`config.mk`:
```
export PLATFORM = ihp-sg13g2
export DESIGN_NAME = hit_judge
export DESIGN_NICKNAME = d
export VERILOG_FILES = /design/src/rtl/stg_pkg.sv /design/src/rtl/frame_sticky.sv /design/src/rtl/hit_judge.sv
export SDC_FILE = /design/constraint.sdc
export NUM_CORES = 1
export LEC_CHECK = 0
export BUFFER_PORTS_ARGS = -buffer_cell sg13g2_buf_4
export CORE_MARGIN = 20
export CORE_UTILIZATION = 25
export CTS_BUF_LIST = sg13g2_buf_4 sg13g2_buf_8 sg13g2_buf_16
export CTS_CLUSTER_DIAMETER = 120
export DETAILED_ROUTE_END_ITERATION = 7
export REMOVE_ABC_BUFFERS = 1
export SYNTH_ARGS = -nofsm -noshare
export SYNTH_HDL_FRONTEND = slang
export SYNTH_HIERARCHICAL = 1
export SYNTH_SLANG_ARGS = --single-unit
```
`constraint.sdc`:
```
create_clock -name clk -period 2.45 [get_ports clk]
set_input_delay 0.49 -clock clk [delete_from_list [all_inputs] [get_ports clk]]
set_output_delay 0.49 -clock clk [all_outputs]
set_load 0.005 [all_outputs]
```
`src/rtl/stg_pkg.sv`:
```
// Shared game-state and judge-state codes for the shooter game-flow logic.
// The game FSM and hit_judge both import these so the encodings cannot drift apart.
package stg_pkg;

  localparam logic [3:0] ST_INITIAL   = 4'b0000;
  localparam logic [3:0] ST_START     = 4'b0001;
  localparam logic [3:0] ST_PLAY      = 4'b0010;
  localparam logic [3:0] ST_COLLISION = 4'b1010;
  localparam logic [3:0] ST_BOMB      = 4'b0110;
  localparam logic [3:0] ST_SUCCESS   = 4'b1000;
  localparam logic [3:0] ST_GAMEOVER  = 4'b1001;

  typedef enum logic [1:0] {
    J_IDLE  = 2'd0,
    J_ARMED = 2'd1,
    J_DEAD  = 2'd2
  } judge_t;

  // Boss can take bullet damage only while the player is actively fighting.
  function automatic logic boss_vulnerable(input logic [3:0] gs);
    return (gs == ST_PLAY) || (gs == ST_COLLISION) || (gs == ST_BOMB);
  endfunction

endpackage

```
`src/rtl/frame_sticky.sv`:
```
// Per-frame sticky hit flag: remembers any overlap strobe seen during the current frame.
// The live input is OR-ed in so a hit on the frame_tick cycle counts toward the closing frame.
module frame_sticky (
  input  logic clk,
  input  logic hard_reset_n,
  input  logic clr,
  input  logic in,
  input  logic tick,
  output logic flag
);

  logic flag_q;

  always_ff @(posedge clk or negedge hard_reset_n) begin
    if (!hard_reset_n) begin
      flag_q <= 1'b0;
    end else if (clr || tick) begin
      flag_q <= 1'b0;
    end else if (in) begin
      flag_q <= 1'b1;
    end
  end

  assign flag = flag_q | in;

endmodule

```
`src/rtl/hit_judge.sv`:
```
// Condenses raw overlap strobes into per-frame collision/die events and tracks boss HP.
//
// state   | meaning
// J_IDLE  | game not running; hits and damage ignored
// J_ARMED | game running; frame_tick evaluates the frame's hits
// J_DEAD  | boss HP reached 0; die held until game_reset
module hit_judge
  import stg_pkg::*;
#(
  parameter int BOSS_HP    = 100,
  parameter int HP_W       = 8,
  parameter int BULLET_DMG = 1,
  parameter int BOMB_DMG   = 10
) (
  input  logic            clk,
  input  logic            hard_reset_n,
  input  logic            game_reset,
  input  logic            game_en,
  input  logic [3:0]      game_state,
  input  logic            frame_tick,
  input  logic            player_hit,
  input  logic            boss_hit,
  output logic            collision,
  output logic            die,
  output logic [HP_W-1:0] boss_hp
);

  localparam logic [HP_W-1:0] HP_INIT  = HP_W'(BOSS_HP);
  localparam logic [HP_W:0]   BULLET_W = (HP_W+1)'(BULLET_DMG);
  localparam logic [HP_W:0]   BOMB_W   = (HP_W+1)'(BOMB_DMG);

  logic            p_flag;
  logic            b_flag;
  judge_t          state_q, state_d;
  logic [HP_W-1:0] hp_q, hp_d;
  logic            coll_q, coll_d;
  logic            die_q, die_d;
  logic [HP_W:0]   dmg;
  logic [HP_W-1:0] new_hp;

  frame_sticky u_p_sticky (
    .clk          (clk),
    .hard_reset_n (hard_reset_n),
    .clr          (game_reset),
    .in           (player_hit),
    .tick         (frame_tick),
    .flag         (p_flag)
  );

  frame_sticky u_b_sticky (
    .clk          (clk),
    .hard_reset_n (hard_reset_n),
    .clr          (game_reset),
    .in           (boss_hit),
    .tick         (frame_tick),
    .flag         (b_flag)
  );

  // One extra bit keeps the compare exact so HP saturates at 0 instead of wrapping.
  always_comb begin
    dmg = ((b_flag && boss_vulnerable(game_state)) ? BULLET_W : '0)
        + ((game_state == ST_BOMB) ? BOMB_W : '0);
    if (dmg >= {1'b0, hp_q}) begin
      new_hp = '0;
    end else begin
      new_hp = hp_q - dmg[HP_W-1:0];
    end
  end

  always_comb begin
    state_d = state_q;
    hp_d    = hp_q;
    coll_d  = 1'b0;
    die_d   = die_q;
    if (game_reset) begin
      state_d = J_IDLE;
      hp_d    = HP_INIT;
      die_d   = 1'b0;
    end else begin
      case (state_q)
        J_IDLE: begin
          if (game_en) state_d = J_ARMED;
        end
        J_ARMED: begin
          if (frame_tick) begin
            hp_d = new_hp;
            // A kill in the same frame as a player hit suppresses the life loss.
            coll_d = p_flag && (game_state == ST_PLAY) && (new_hp != '0);
            if (new_hp == '0) begin
              state_d = J_DEAD;
              die_d   = 1'b1;
            end else if (!game_en) begin
              state_d = J_IDLE;
            end
          end else if (!game_en) begin
            state_d = J_IDLE;
          end
        end
        J_DEAD: begin
          state_d = J_DEAD;
        end
        default: begin
          state_d = J_IDLE;
        end
      endcase
    end
  end

  always_ff @(posedge clk or negedge hard_reset_n) begin
    if (!hard_reset_n) begin
      state_q <= J_IDLE;
      hp_q    <= HP_INIT;
      coll_q  <= 1'b0;
      die_q   <= 1'b0;
    end else begin
      state_q <= state_d;
      hp_q    <= hp_d;
      coll_q  <= coll_d;
      die_q   <= die_d;
    end
  end

  assign collision = coll_q;
  assign die       = die_q;
  assign boss_hp   = hp_q;

endmodule
```
==> results of run 1 <==
path summary, 6_finish.rpt:
| kind | startpoint | end | slack (ps) |
|---|---|---|---|
| worst max-delay path | boss_hit | boss_hp[6]$_DFFE_PN1P_ | 850 |
| worst min-delay path | state_q[1]$_DFFE_PN0P_ | state_q[0]$_DFFE_PN0P_ | 290 |
| worst max register to register | u_b_sticky/flag_q$_DFFE_PN0P_ | boss_hp[6]$_DFFE_PN1P_ | 1040 |
| worst min register to register | state_q[1]$_DFFE_PN0P_ | state_q[0]$_DFFE_PN0P_ | 290 |
| max in group asynchronous | hard_reset_n | collision$_DFF_PN0_ | 1610 |
| min in group asynchronous | hard_reset_n | u_p_sticky/flag_q$_DFFE_PN0P_ | 520 |
routing by layer:
metal / vias up / part of all wire, %
Metal1: 430 / -
Metal2: 392 / 50
Metal3: 15 / 48
Metal4: 0 / 1.8
Metal5: - / 0
logic make-up (layout without fill, tap and decap cells):
group / count (synthesis) / count (layout) / share of synthesized area, %
mux: 1 / 1 / 1.25
compound gates: 25 / 25 / 16.7
simple gates: 57 / 57 / 33.3
flops: 14 / 14 / 43.1
xor+xnor: 1 / 1 / 0.911
buf+inv: 11 / 33 / 4.78
final cells by class:
| class | count | area (um2) |
|---|---|---|
| inverter | 7 | 38.1 |
| clock buffer | 3 | 43.5 |
| timing repair buffer | 23 | 312 |
| multi-input combinational | 84 | 831 |
| sequential | 14 | 686 |
| fill | 412 | 4080 |
synth_stat cells (all sizes together):
| library cell | n |
|---|---|
| or2 | 4 |
| a221oi | 4 |
| a21o | 3 |
| and2 | 8 |
| a22oi | 1 |
| and4 | 1 |
| o21ai | 9 |
| nand2 | 8 |
| nor4 | 3 |
| nor2 | 15 |
| nor2b | 5 |
| xnor2 | 1 |
| mux2 | 1 |
| nand3b | 2 |
| nor3 | 2 |
| dfrbpq | 14 |
| or3 | 3 |
| and3 | 2 |
| or4 | 1 |
| a21oi | 8 |
| buf | 4 |
| inv | 7 |
| nand2b | 3 |
state kept, by name, indices dropped and copies added, names as in the netlist:
register           cells
boss_hp                8
collision              1
die                    1
state_q                2
u_b_sticky/flag_q      1
u_p_sticky/flag_q      1
where the power goes:
part / internal (mW) / switching, mW
Clock: 0.0452 / 0.0459
Combinational: 0.0230 / 0.0222
Sequential: 0.315 / 0.00388
worst max-delay path, stage by stage:
cell	delay, ps
sg13g2_buf_4	60
sg13g2_or2_1	80
sg13g2_nand3b_1	250
sg13g2_o21ai_1	170
sg13g2_and3_1	170
sg13g2_or2_1	170
sg13g2_o21ai_1	100
sg13g2_a221oi_1	150
==> metrics.csv, run 1 <==
stage,metric,value,unit
run_status,run_status,"complete, no violations",
grt,metal2_usage,8.30,%
place,dp_cells,128,
layout,final_cell_mix,"sg13g2_buf_4, sg13g2_nor2_1, sg13g2_dfrbpq_1, sg13g2_o21ai_1",
critical_path,arrival,1640,ps
floorplan,floorplan.tapcells,0,
routing,wl_metal2,1690,um
logic_synthesis,synthTopCellsByArea,"sg13g2_dfrbpq_1, sg13g2_nor2_1, sg13g2_o21ai_1, sg13g2_and2_1, sg13g2_a21oi_1",
clocking,number_of_buffers_created_by_cts,3,
layout,final_cell_area,1910,um2
routing,first_pass_iters,4,
clocking,clk-insertion-delay-late,180,ps
grt,grt_pass1_wl,5360,um
critical_path,reg2regPathDepth,7,
floorplan,floorplan.die_area,14400,um2
grt,grt_antenna_before_repair,0,
place,port_buffer_count,20,
routing,route.antenna.remaining_nets,0,
routing,drt_iter0_drc,57,
critical_path,critical_path_class,primary input to flip-flop,
floorplan,num_io_pins,21,
routing,dr_total_vias,837,
clocking,post-cts-setup-buffers,0,
floorplan,die_width,120,um
layout,drive_above_1_share,22.1,%
clocking,cts_htree_levels,1,
routing,wl,3390,um
sta,max_slew_margin,88.1,%
logic_synthesis,synth.lib_cells_used.distinct,29,
layout,num_antenna_cells,0,
critical_path,worstSetupStartpointType,primary input,
place,detailed_place.area,1870,um2
floorplan,floorplan.initialDensity,26.6,%
flow_run,timing.max_cap.violations,0,
sta,post-route-period-util,65.4,%
power,leakagePower,261,nW
sta,finalWorstSetupSlack,848,ps
hold_path,holdCritPathClass,flip-flop to flip-flop,
routing,metal3_wirelength,1640,um
power,pwr_density_cell,239,nW/um2
sta,drv_fanout,0,
floorplan,row_count,20,
sta,setup-violations-final,0,
sta,fin_worst_skew,2.47,ps
floorplan,die_height,120,um
routing,metal4_length,62,um
clocking,tritoncts,built,
floorplan,core_area,5990,um2
clocking,worst_setup_hold_path_clk_slew,50,ps
place,place_congestion,0.486,
grt,vias_in_the_first_global_route,841,
clocking,root_buffer,sg13g2_buf_4,
layout,finish.net_count,144,
sta,timing.fmax,0.624,GHz
logic_synthesis,synth_top_cell_by_area,sg13g2_dfrbpq_1,
critical_path,timing.critical_path.fanout_max,7,
layout,post_layout_nonfiller_instances,131,
routing,drc,0,
sta,rsz0062_at_grt,no,
hold_path,hold_depth,1,
logic_synthesis,synthDominantCellAreaShare,43.1,%
grt,groute.layer.metal3.usage,5.52,%
place,place_hpwl,2790,um
grt,globalRoutemetal4Util,0.101,%
power,totalPowerFinal,0.456,mW
logic_synthesis,syn-instance-count,109,
layout,finalCoreUtilization,31.9,%
routing,route.detailed.vias_per_inst,6.39,
sta,worst_slew_pin_tran,300,ps
clocking,cts.path.max_buffers,2,
logic_synthesis,area_of_the_mapped_netlist,1590,um2
grt,grt_busiest_layer,Metal2,
sta,slew_violations,0,
sta,final_hold_slack,290,ps
critical_path,cp_data_required_time,2490,ps
grt,global_route.usage.total,3.39,%
sta,period_minus_slack,1600,ps
clocking,tritoncts_num_sinks,14,
sta,totalNegativeSetupSlack,0,ps
routing,drt-wirelength-per-cell,25.9,um
grt,largest_net_degree_at_the_start_of_global_routing,9,
logic_synthesis,ys_ff_latch,14,
power,power.ir.vdd_worst,1.06,mV
critical_path,setup.worst_path.end_class,flip-flop,
layout,commonest_non_fill_non_tap_cell_in_the_layout,sg13g2_buf_4,
layout,syn_to_final_growth,19.9,%
logic_synthesis,synthesis.area_per_instance,14.6,um2
place,place_ws,701,ps
logic_synthesis,synth_seq_area_share,43.1,%
clocking,holdBufCountCts,0,
grt,grt-ovfl-total,0,
sta,final-hold-violation-count,0,
clocking,cells_resized_by_post_cts_repair,0,
logic_synthesis,ys.warnings.count,5,
(Power assumes the default switching activity.)
==> run 2: changes to the inputs <==
==> constraint.sdc (replaced) <==
create_clock -name clk -period 1.3 [get_ports clk]
set_input_delay 0.26 -clock clk [delete_from_list [all_inputs] [get_ports clk]]
set_output_delay 0.26 -clock clk [all_outputs]
set_load 0.005 [all_outputs]
==> metrics.csv, run 2 (synthesis results as in run 1) <==
stage,metric,value,unit,change
routing,wl,3400,um,+0.41%
floorplan,floorplan.die_area,14400,um2,unchanged
clocking,cts.path.max_buffers,2,,unchanged
critical_path,timing.critical_path.fanout_max,5,,-2
sta,slew_violations,0,,unchanged
sta,setup-violations-final,0,,unchanged
clocking,tritoncts,built,,
sta,final_hold_slack,238,ps,-51.6 ps
critical_path,arrival,1260,ps,-380 ps
routing,metal4_length,93,um,+50%
power,pwr_density_cell,426,nW/um2,+79%
layout,post_layout_nonfiller_instances,148,,+13%
clocking,cts_htree_levels,1,,unchanged
grt,grt_pass1_wl,5590,um,+4.3%
layout,num_antenna_cells,0,,unchanged
floorplan,die_height,120,um,unchanged
routing,drt_iter0_drc,63,,+11%
layout,multi_input_combinational_cell_area,833,um2,+0.22%
routing,metal3_wirelength,1740,um,+5.7%
sta,post-route-period-util,94.9,%,
sta,final-hold-violation-count,0,,unchanged
routing,drt-wirelength-per-cell,23.0,um,-11%
place,dp_cells,144,,+13%
hold_path,holdCritPathClass,primary input to flip-flop,,
clocking,clk-insertion-delay-late,180,ps,about the same
layout,largest_register_ffs,8,,unchanged
critical_path,critPathLaunch,u_b_sticky/flag_q$_DFFE_PN0P_,,
clocking,tritoncts_num_sinks,14,,unchanged
place,place_congestion,0.493,,+1.4%
layout,finish.net_count,161,,+12%
sta,worst_slew_pin_tran,243,ps,-56.9 ps
power,leakagePower,251,nW,-3.7%
power,totalPowerFinal,0.872,mW,+91%
sta,max_slew_margin,90.3,%,+2.3 points
grt,grt_antenna_before_repair,0,,unchanged
layout,commonest_non_fill_non_tap_cell_in_the_layout,sg13g2_buf_4,,
routing,route.antenna.remaining_nets,0,,unchanged
hold_path,worst_hold_start,game_reset,,
layout,final_cell_mix,"sg13g2_buf_4, sg13g2_buf_1, sg13g2_nor2_1, sg13g2_dfrbpq_1, sg13g2_o21ai_1",,
sta,totalNegativeSetupSlack,0,ps,unchanged
critical_path,setup.worst_path.end_class,flip-flop,,
grt,grt-ovfl-total,0,,unchanged
layout,syn_to_final_growth,28.5,%,
floorplan,core_area,5990,um2,unchanged
critical_path,cp_data_required_time,1330,ps,-1160 ps
floorplan,die_width,120,um,unchanged
grt,largest_net_degree_at_the_start_of_global_routing,9,,unchanged
sta,period_minus_slack,1230,ps,
routing,drc,0,,unchanged
clocking,root_buffer,sg13g2_buf_4,,
floorplan,row_count,20,,unchanged
clocking,worst_setup_hold_path_clk_slew,60,ps,about the same
clocking,holdBufCountCts,0,,unchanged
sta,rsz0062_at_grt,yes,,
place,place_hpwl,2760,um,-1.1%
place,port_buffer_count,20,,unchanged
critical_path,worstSetupStartpointType,flip-flop,,
clocking,number_of_buffers_created_by_cts,3,,unchanged
grt,vias_in_the_first_global_route,952,,+13%
routing,wl_metal2,1580,um,-6.5%
routing,dr_total_vias,865,,+3.3%
run_status,run_status,"complete, no violations",,
sta,fin_worst_skew,9.27,ps,+6.80 ps
floorplan,floorplan.tapcells,0,,unchanged
floorplan,num_io_pins,21,,unchanged
critical_path,critical_path_class,flip-flop to flip-flop,,
floorplan,floorplan.initialDensity,26.6,%,unchanged
layout,regArea,688,um2,+0.26%
critical_path,reg2reg_from,u_b_sticky/flag_q$_DFFE_PN0P_,,
flow_run,timing.max_cap.violations,0,,unchanged
layout,drive_above_1_share,22.3,%,+0.16 points
layout,fillerInstances,416,,+0.97%
sta,drv_fanout,0,,unchanged
sta,timing.fmax,0.811,GHz,
routing,first_pass_iters,4,,unchanged
power,power.ir.vdd_worst,5.14,mV,+380%
grt,global_route.usage.total,3.53,%,+0.14 points
routing,route.detailed.vias_per_inst,5.84,,-8.5%
-- run 2: changes by cell type in the layout (fill, tap and decap cells not counted) --
cell | previous run | this run
sg13g2_or2_1 | 4 | 3
sg13g2_dfrbpq_1 | 14 | 13
sg13g2_or2_2 | 0 | 1
sg13g2_buf_1 | 3 | 18
sg13g2_dfrbpq_2 | 0 | 1
sg13g2_buf_4 | 23 | 24
sg13g2_buf_2 | 0 | 1
-- run 2: stage by stage --
stage / util (%) / setup WS (ps) / cell area (um2)
2_1_floorplan: - / 15.3 / 1550
3_3_place_gp: 33.2 / -82.0 / 1980
3_5_place_dp: 33.2 / -140 / 1980
4_1_cts: 34.1 / 4.11 / 2040
5_1_grt: 34.2 / -60.0 / 2050
6_report: 34.2 / 66.4 / 2050
-- run 2: worst max-delay path, stage by stage, from the launching register on --
cell and delay (ps):
sg13g2_dfrbpq_1 170, sg13g2_or2_1 110, sg13g2_nand3b_1 50, sg13g2_buf_4 100
sg13g2_o21ai_1 70, sg13g2_a221oi_1 170, sg13g2_buf_2 130, sg13g2_nor2_2 40
sg13g2_and2_1 100, sg13g2_a221oi_1 140
-- run 2: cell type report --
| type | count | area share, % |
|---|---|---|
| clock buffers | 3 | 2.13 |
| inverters | 7 | 1.86 |
| flip-flops and latches | 14 | 33.6 |
| multi-input cells | 84 | 40.7 |
| repair buffers | 40 | 21.7 |
-- run 2: final timing paths --
check | endpoint | slack [ps] | cells after the start
max in group asynchronous | state_q[0]$_DFFE_PN0P_ | 700 | 2
min reg2reg | state_q[0]$_DFFE_PN0P_ | 300 | 1
max | boss_hp[5]$_DFFE_PN1P_ | 70 | 9
min | boss_hp[1]$_DFFE_PN0P_ | 240 | 2
max reg2reg | boss_hp[5]$_DFFE_PN1P_ | 70 | 9
min in group asynchronous | u_p_sticky/flag_q$_DFFE_PN0P_ | 280 | 1
-- run 2: layer usage --
layer	global-route usage (%)	vias up	part of all wire, %
Metal4	0.101	0	2.7
Metal1	-	464	-
Metal5	0	-	0
Metal2	8.10	390	46
Metal3	6.15	11	51
-- run 2: power breakdown --
group          total, mW  internal, mW  switching, mW
logic             0.0915        0.0482         0.0433
clock network      0.179        0.0854         0.0935
registers          0.602         0.594        0.00712
total              0.872         0.728          0.144
-- run 2: repair_timing --
action,CTS,global route
hold endpoints to repair,0,0
pin swaps,1,6
endpoints found under the setup margin,2,7
cloned,0,0
gates resized for setup,0,2
setup buffers,1,1
==> run 3: changes to the inputs <==
--- a/config.mk
+++ b/config.mk
@@ -5,6 +5,7 @@
 export SDC_FILE = /design/constraint.sdc
 export NUM_CORES = 1
 export LEC_CHECK = 0
+export ABC_AREA = 1
 export BUFFER_PORTS_ARGS = -buffer_cell sg13g2_buf_4
 export CORE_MARGIN = 20
 export CORE_UTILIZATION = 25
==> metrics.csv, run 3 <==
stage,metric,value,unit,change
layout,final_cell_mix,"sg13g2_buf_4, sg13g2_buf_1, sg13g2_inv_1, sg13g2_dfrbpq_1, sg13g2_nand2_1",,
power,pwr_density_cell,427,nW/um2,+0.20%
sta,drv_fanout,0,,unchanged
sta,slew_violations,0,,unchanged
logic_synthesis,ys_ff_latch,14,,unchanged
clocking,cts_htree_levels,1,,unchanged
logic_synthesis,ys.warnings.count,5,,unchanged
critical_path,cp_data_required_time,1350,ps,+20 ps
clocking,tritoncts,built,,
power,leakagePower,258,nW,+2.6%
logic_synthesis,synth_seq_area_share,42.2,%,-0.87 points
routing,route.antenna.remaining_nets,0,,unchanged
floorplan,core_area,6060,um2,+1.2%
grt,vias_in_the_first_global_route,902,,-5.3%
floorplan,floorplan.tapcells,0,,unchanged
clocking,tritoncts_num_sinks,14,,unchanged
routing,dr_total_vias,823,,-4.9%
floorplan,die_width,121,um,+0.68%
critical_path,worstSetupStartpointType,primary input,,
layout,drive_above_1_share,37.2,%,+15 points
critical_path,critical_path_class,primary input to flip-flop,,
floorplan,row_count,20,,unchanged
routing,drt_iter0_drc,45,,-29%
flow_run,timing.max_cap.violations,0,,unchanged
place,place_hpwl,2550,um,-7.8%
logic_synthesis,synth_top_cell_by_area,sg13g2_dfrbpq_1,,
hold_path,worst_hold_start,game_reset,,
sta,totalNegativeSetupSlack,0,ps,unchanged
hold_path,holdCritPathClass,primary input to flip-flop,,
logic_synthesis,synthTopCellsByCount,"sg13g2_dfrbpq_1, sg13g2_inv_1, sg13g2_nand2_1",,
sta,worst_slew_pin_tran,236,ps,-6.82 ps
run_status,run_status,"complete, no violations",,
sta,setup-violations-final,0,,unchanged
grt,largest_net_degree_at_the_start_of_global_routing,9,,unchanged
clocking,worst_setup_hold_path_clk_slew,50,ps,about the same
grt,grt_antenna_before_repair,0,,unchanged
layout,final_cell_area,2100,um2,+2.6%
floorplan,die_height,121,um,+0.68%
sta,period_minus_slack,1200,ps,-33.7 ps
floorplan,floorplan.initialDensity,26.8,%,+0.22 points
place,port_buffer_count,20,,unchanged
layout,num_antenna_cells,0,,unchanged
sta,post-route-period-util,92.3,%,-2.6 points
sta,final_hold_slack,264,ps,+25.8 ps
layout,commonest_non_fill_non_tap_cell_in_the_layout,sg13g2_buf_4,,
hold_path,hold_end,die$_DFFE_PN0P_,,
layout,largest_register_ffs,8,,unchanged
routing,wl,3040,um,-11%
logic_synthesis,synth_flop_cell,sg13g2_dfrbpq_1,,
routing,drt-wirelength-per-cell,19.5,um,-15%
clocking,cts.path.max_buffers,2,,unchanged
sta,max_slew_margin,90.6,%,+0.27 points
layout,finish.net_count,169,,+5.0%
critical_path,setup.worst_path.end_class,flip-flop,,
layout,syn_to_final_growth,29.1,%,
place,dp_cells,152,,+5.6%
sta,fin_worst_skew,0.909,ps,-8.36 ps
logic_synthesis,synth.lib_cells_used.distinct,24,,-17%
place,detailed_place.area,2050,um2,+3.2%
routing,route.detailed.vias_per_inst,5.28,,-9.7%
place,place_ws,-60.9,ps,+79.5 ps
power,totalPowerFinal,0.896,mW,+2.8%
clocking,number_of_buffers_created_by_cts,3,,unchanged
critical_path,rr_endpoint,die$_DFFE_PN0P_,,
logic_synthesis,syn-instance-count,114,,+4.6%
grt,grt_pass1_wl,5130,um,-8.4%
logic_synthesis,synthDominantCellAreaShare,42.2,%,-0.87 points
layout,finalCoreUtilization,34.6,%,+0.46 points
critical_path,arrival,1250,ps,about the same
logic_synthesis,area_of_the_mapped_netlist,1630,um2,+2.1%
grt,grt-ovfl-total,0,,unchanged
floorplan,num_io_pins,21,,unchanged
clocking,root_buffer,sg13g2_buf_4,,
logic_synthesis,synthesis.area_per_instance,14.3,um2,-2.4%
critical_path,reg2reg_setup_slack,140,ps,+70 ps
routing,first_pass_iters,4,,unchanged
floorplan,floorplan.die_area,14600,um2,+1.4%
sta,finalWorstSetupSlack,100,ps,+33.7 ps
power,power.ir.vdd_worst,1.88,mV,-63%
critical_path,timing.critical_path.fanout_max,6,,+1
routing,drc,0,,unchanged
place,place_congestion,0.485,,-1.6%
critical_path,reg2regPathDepth,12,,+3
sta,timing.fmax,0.833,GHz,+2.8%
clocking,holdBufCountCts,0,,unchanged
sta,final-hold-violation-count,0,,unchanged
layout,post_layout_nonfiller_instances,156,,+5.4%
grt,global_route.usage.total,3.16,%,-0.37 points
critical_path,reg2reg_from,u_b_sticky/flag_q$_DFFE_PN0P_,,
sta,rsz0062_at_grt,no,,
hold_path,hold_depth,2,,unchanged
clocking,clk-insertion-delay-late,170,ps,about the same
logic_synthesis,synthTopCellsByArea,"sg13g2_dfrbpq_1, sg13g2_nand2_2, sg13g2_inv_4, sg13g2_nand2_1, sg13g2_inv_1",,
## run 3: cell count changes after synthesis, sizes merged, moves of 4 or more
cell | before | now
nand3 | 0 | 8
nor2 | 15 | 11
buf | 4 | 0
a221oi | 4 | 0
nand2 | 8 | 24
inv | 7 | 25
and2 | 8 | 0
nand4 | 0 | 4
## run 3: timing repair
item                                    4_1_cts  5_1_grt
endpoints found under the hold margin         0        0
endpoints found under the setup margin        0        1
resized for setup                             0        0
setup buffers                                 0        1
## run 3: worst max-delay path by stage
stage	start	end	depth (start not counted)
after detailed placement	game_state[1]	state_q[0]$_DFFE_PN0P_	14
after floorplan	game_state[1]	state_q[0]$_DFFE_PN0P_	13
after global routing	game_state[0]	state_q[0]$_DFFE_PN0P_	13
after CTS	game_state[1]	state_q[0]$_DFFE_PN0P_	14
final	game_state[0]	die$_DFFE_PN0P_	14
after global placement	game_state[1]	state_q[0]$_DFFE_PN0P_	10
## run 3: area by class of cell
class	instances	area, um2
Fill cell	408	3960
Sequential cell	14	686
Inverter	25	200
Multi-Input combinational cell	75	740
Clock buffer	3	43.5
Timing Repair Buffer	39	430
## run 3: layer usage
| metal | wire (um) | track usage [%] |
|---|---|---|
| Metal2 | 1520 | 7.50 |
| Metal3 | 1470 | 5.38 |
| Metal4 | 40 | 0 |
| Metal5 | 0 | 0 |
## run 3: cell families (layout without fill, tap and decap cells)
group,Yosys count,count (layout),synth area share [%]
compound gates,14,14,8.82
xor+xnor,3,3,2.68
buf+inv,25,67,12.3
flops,14,14,42.2
simple gates,58,58,34.0
## run 3: power breakdown
part / switching (mW) / internal [mW]
logic: 0.0612 / 0.0589
clock network: 0.0849 / 0.0852
registers: 0.00855 / 0.597
total: 0.155 / 0.742
## run 3: worst max-delay path: stages
cell,delay [ps]
sg13g2_buf_4,60
sg13g2_inv_2,30
sg13g2_nand2_2,40
sg13g2_a21oi_2,80
sg13g2_nand3_1,150
sg13g2_nand2_2,60
sg13g2_nand3_1,100
sg13g2_nand2_2,60
sg13g2_nand2_2,60
sg13g2_nand2_2,40
sg13g2_nand2_2,110
sg13g2_inv_4,60
sg13g2_nand2_2,70
sg13g2_a21oi_2,70
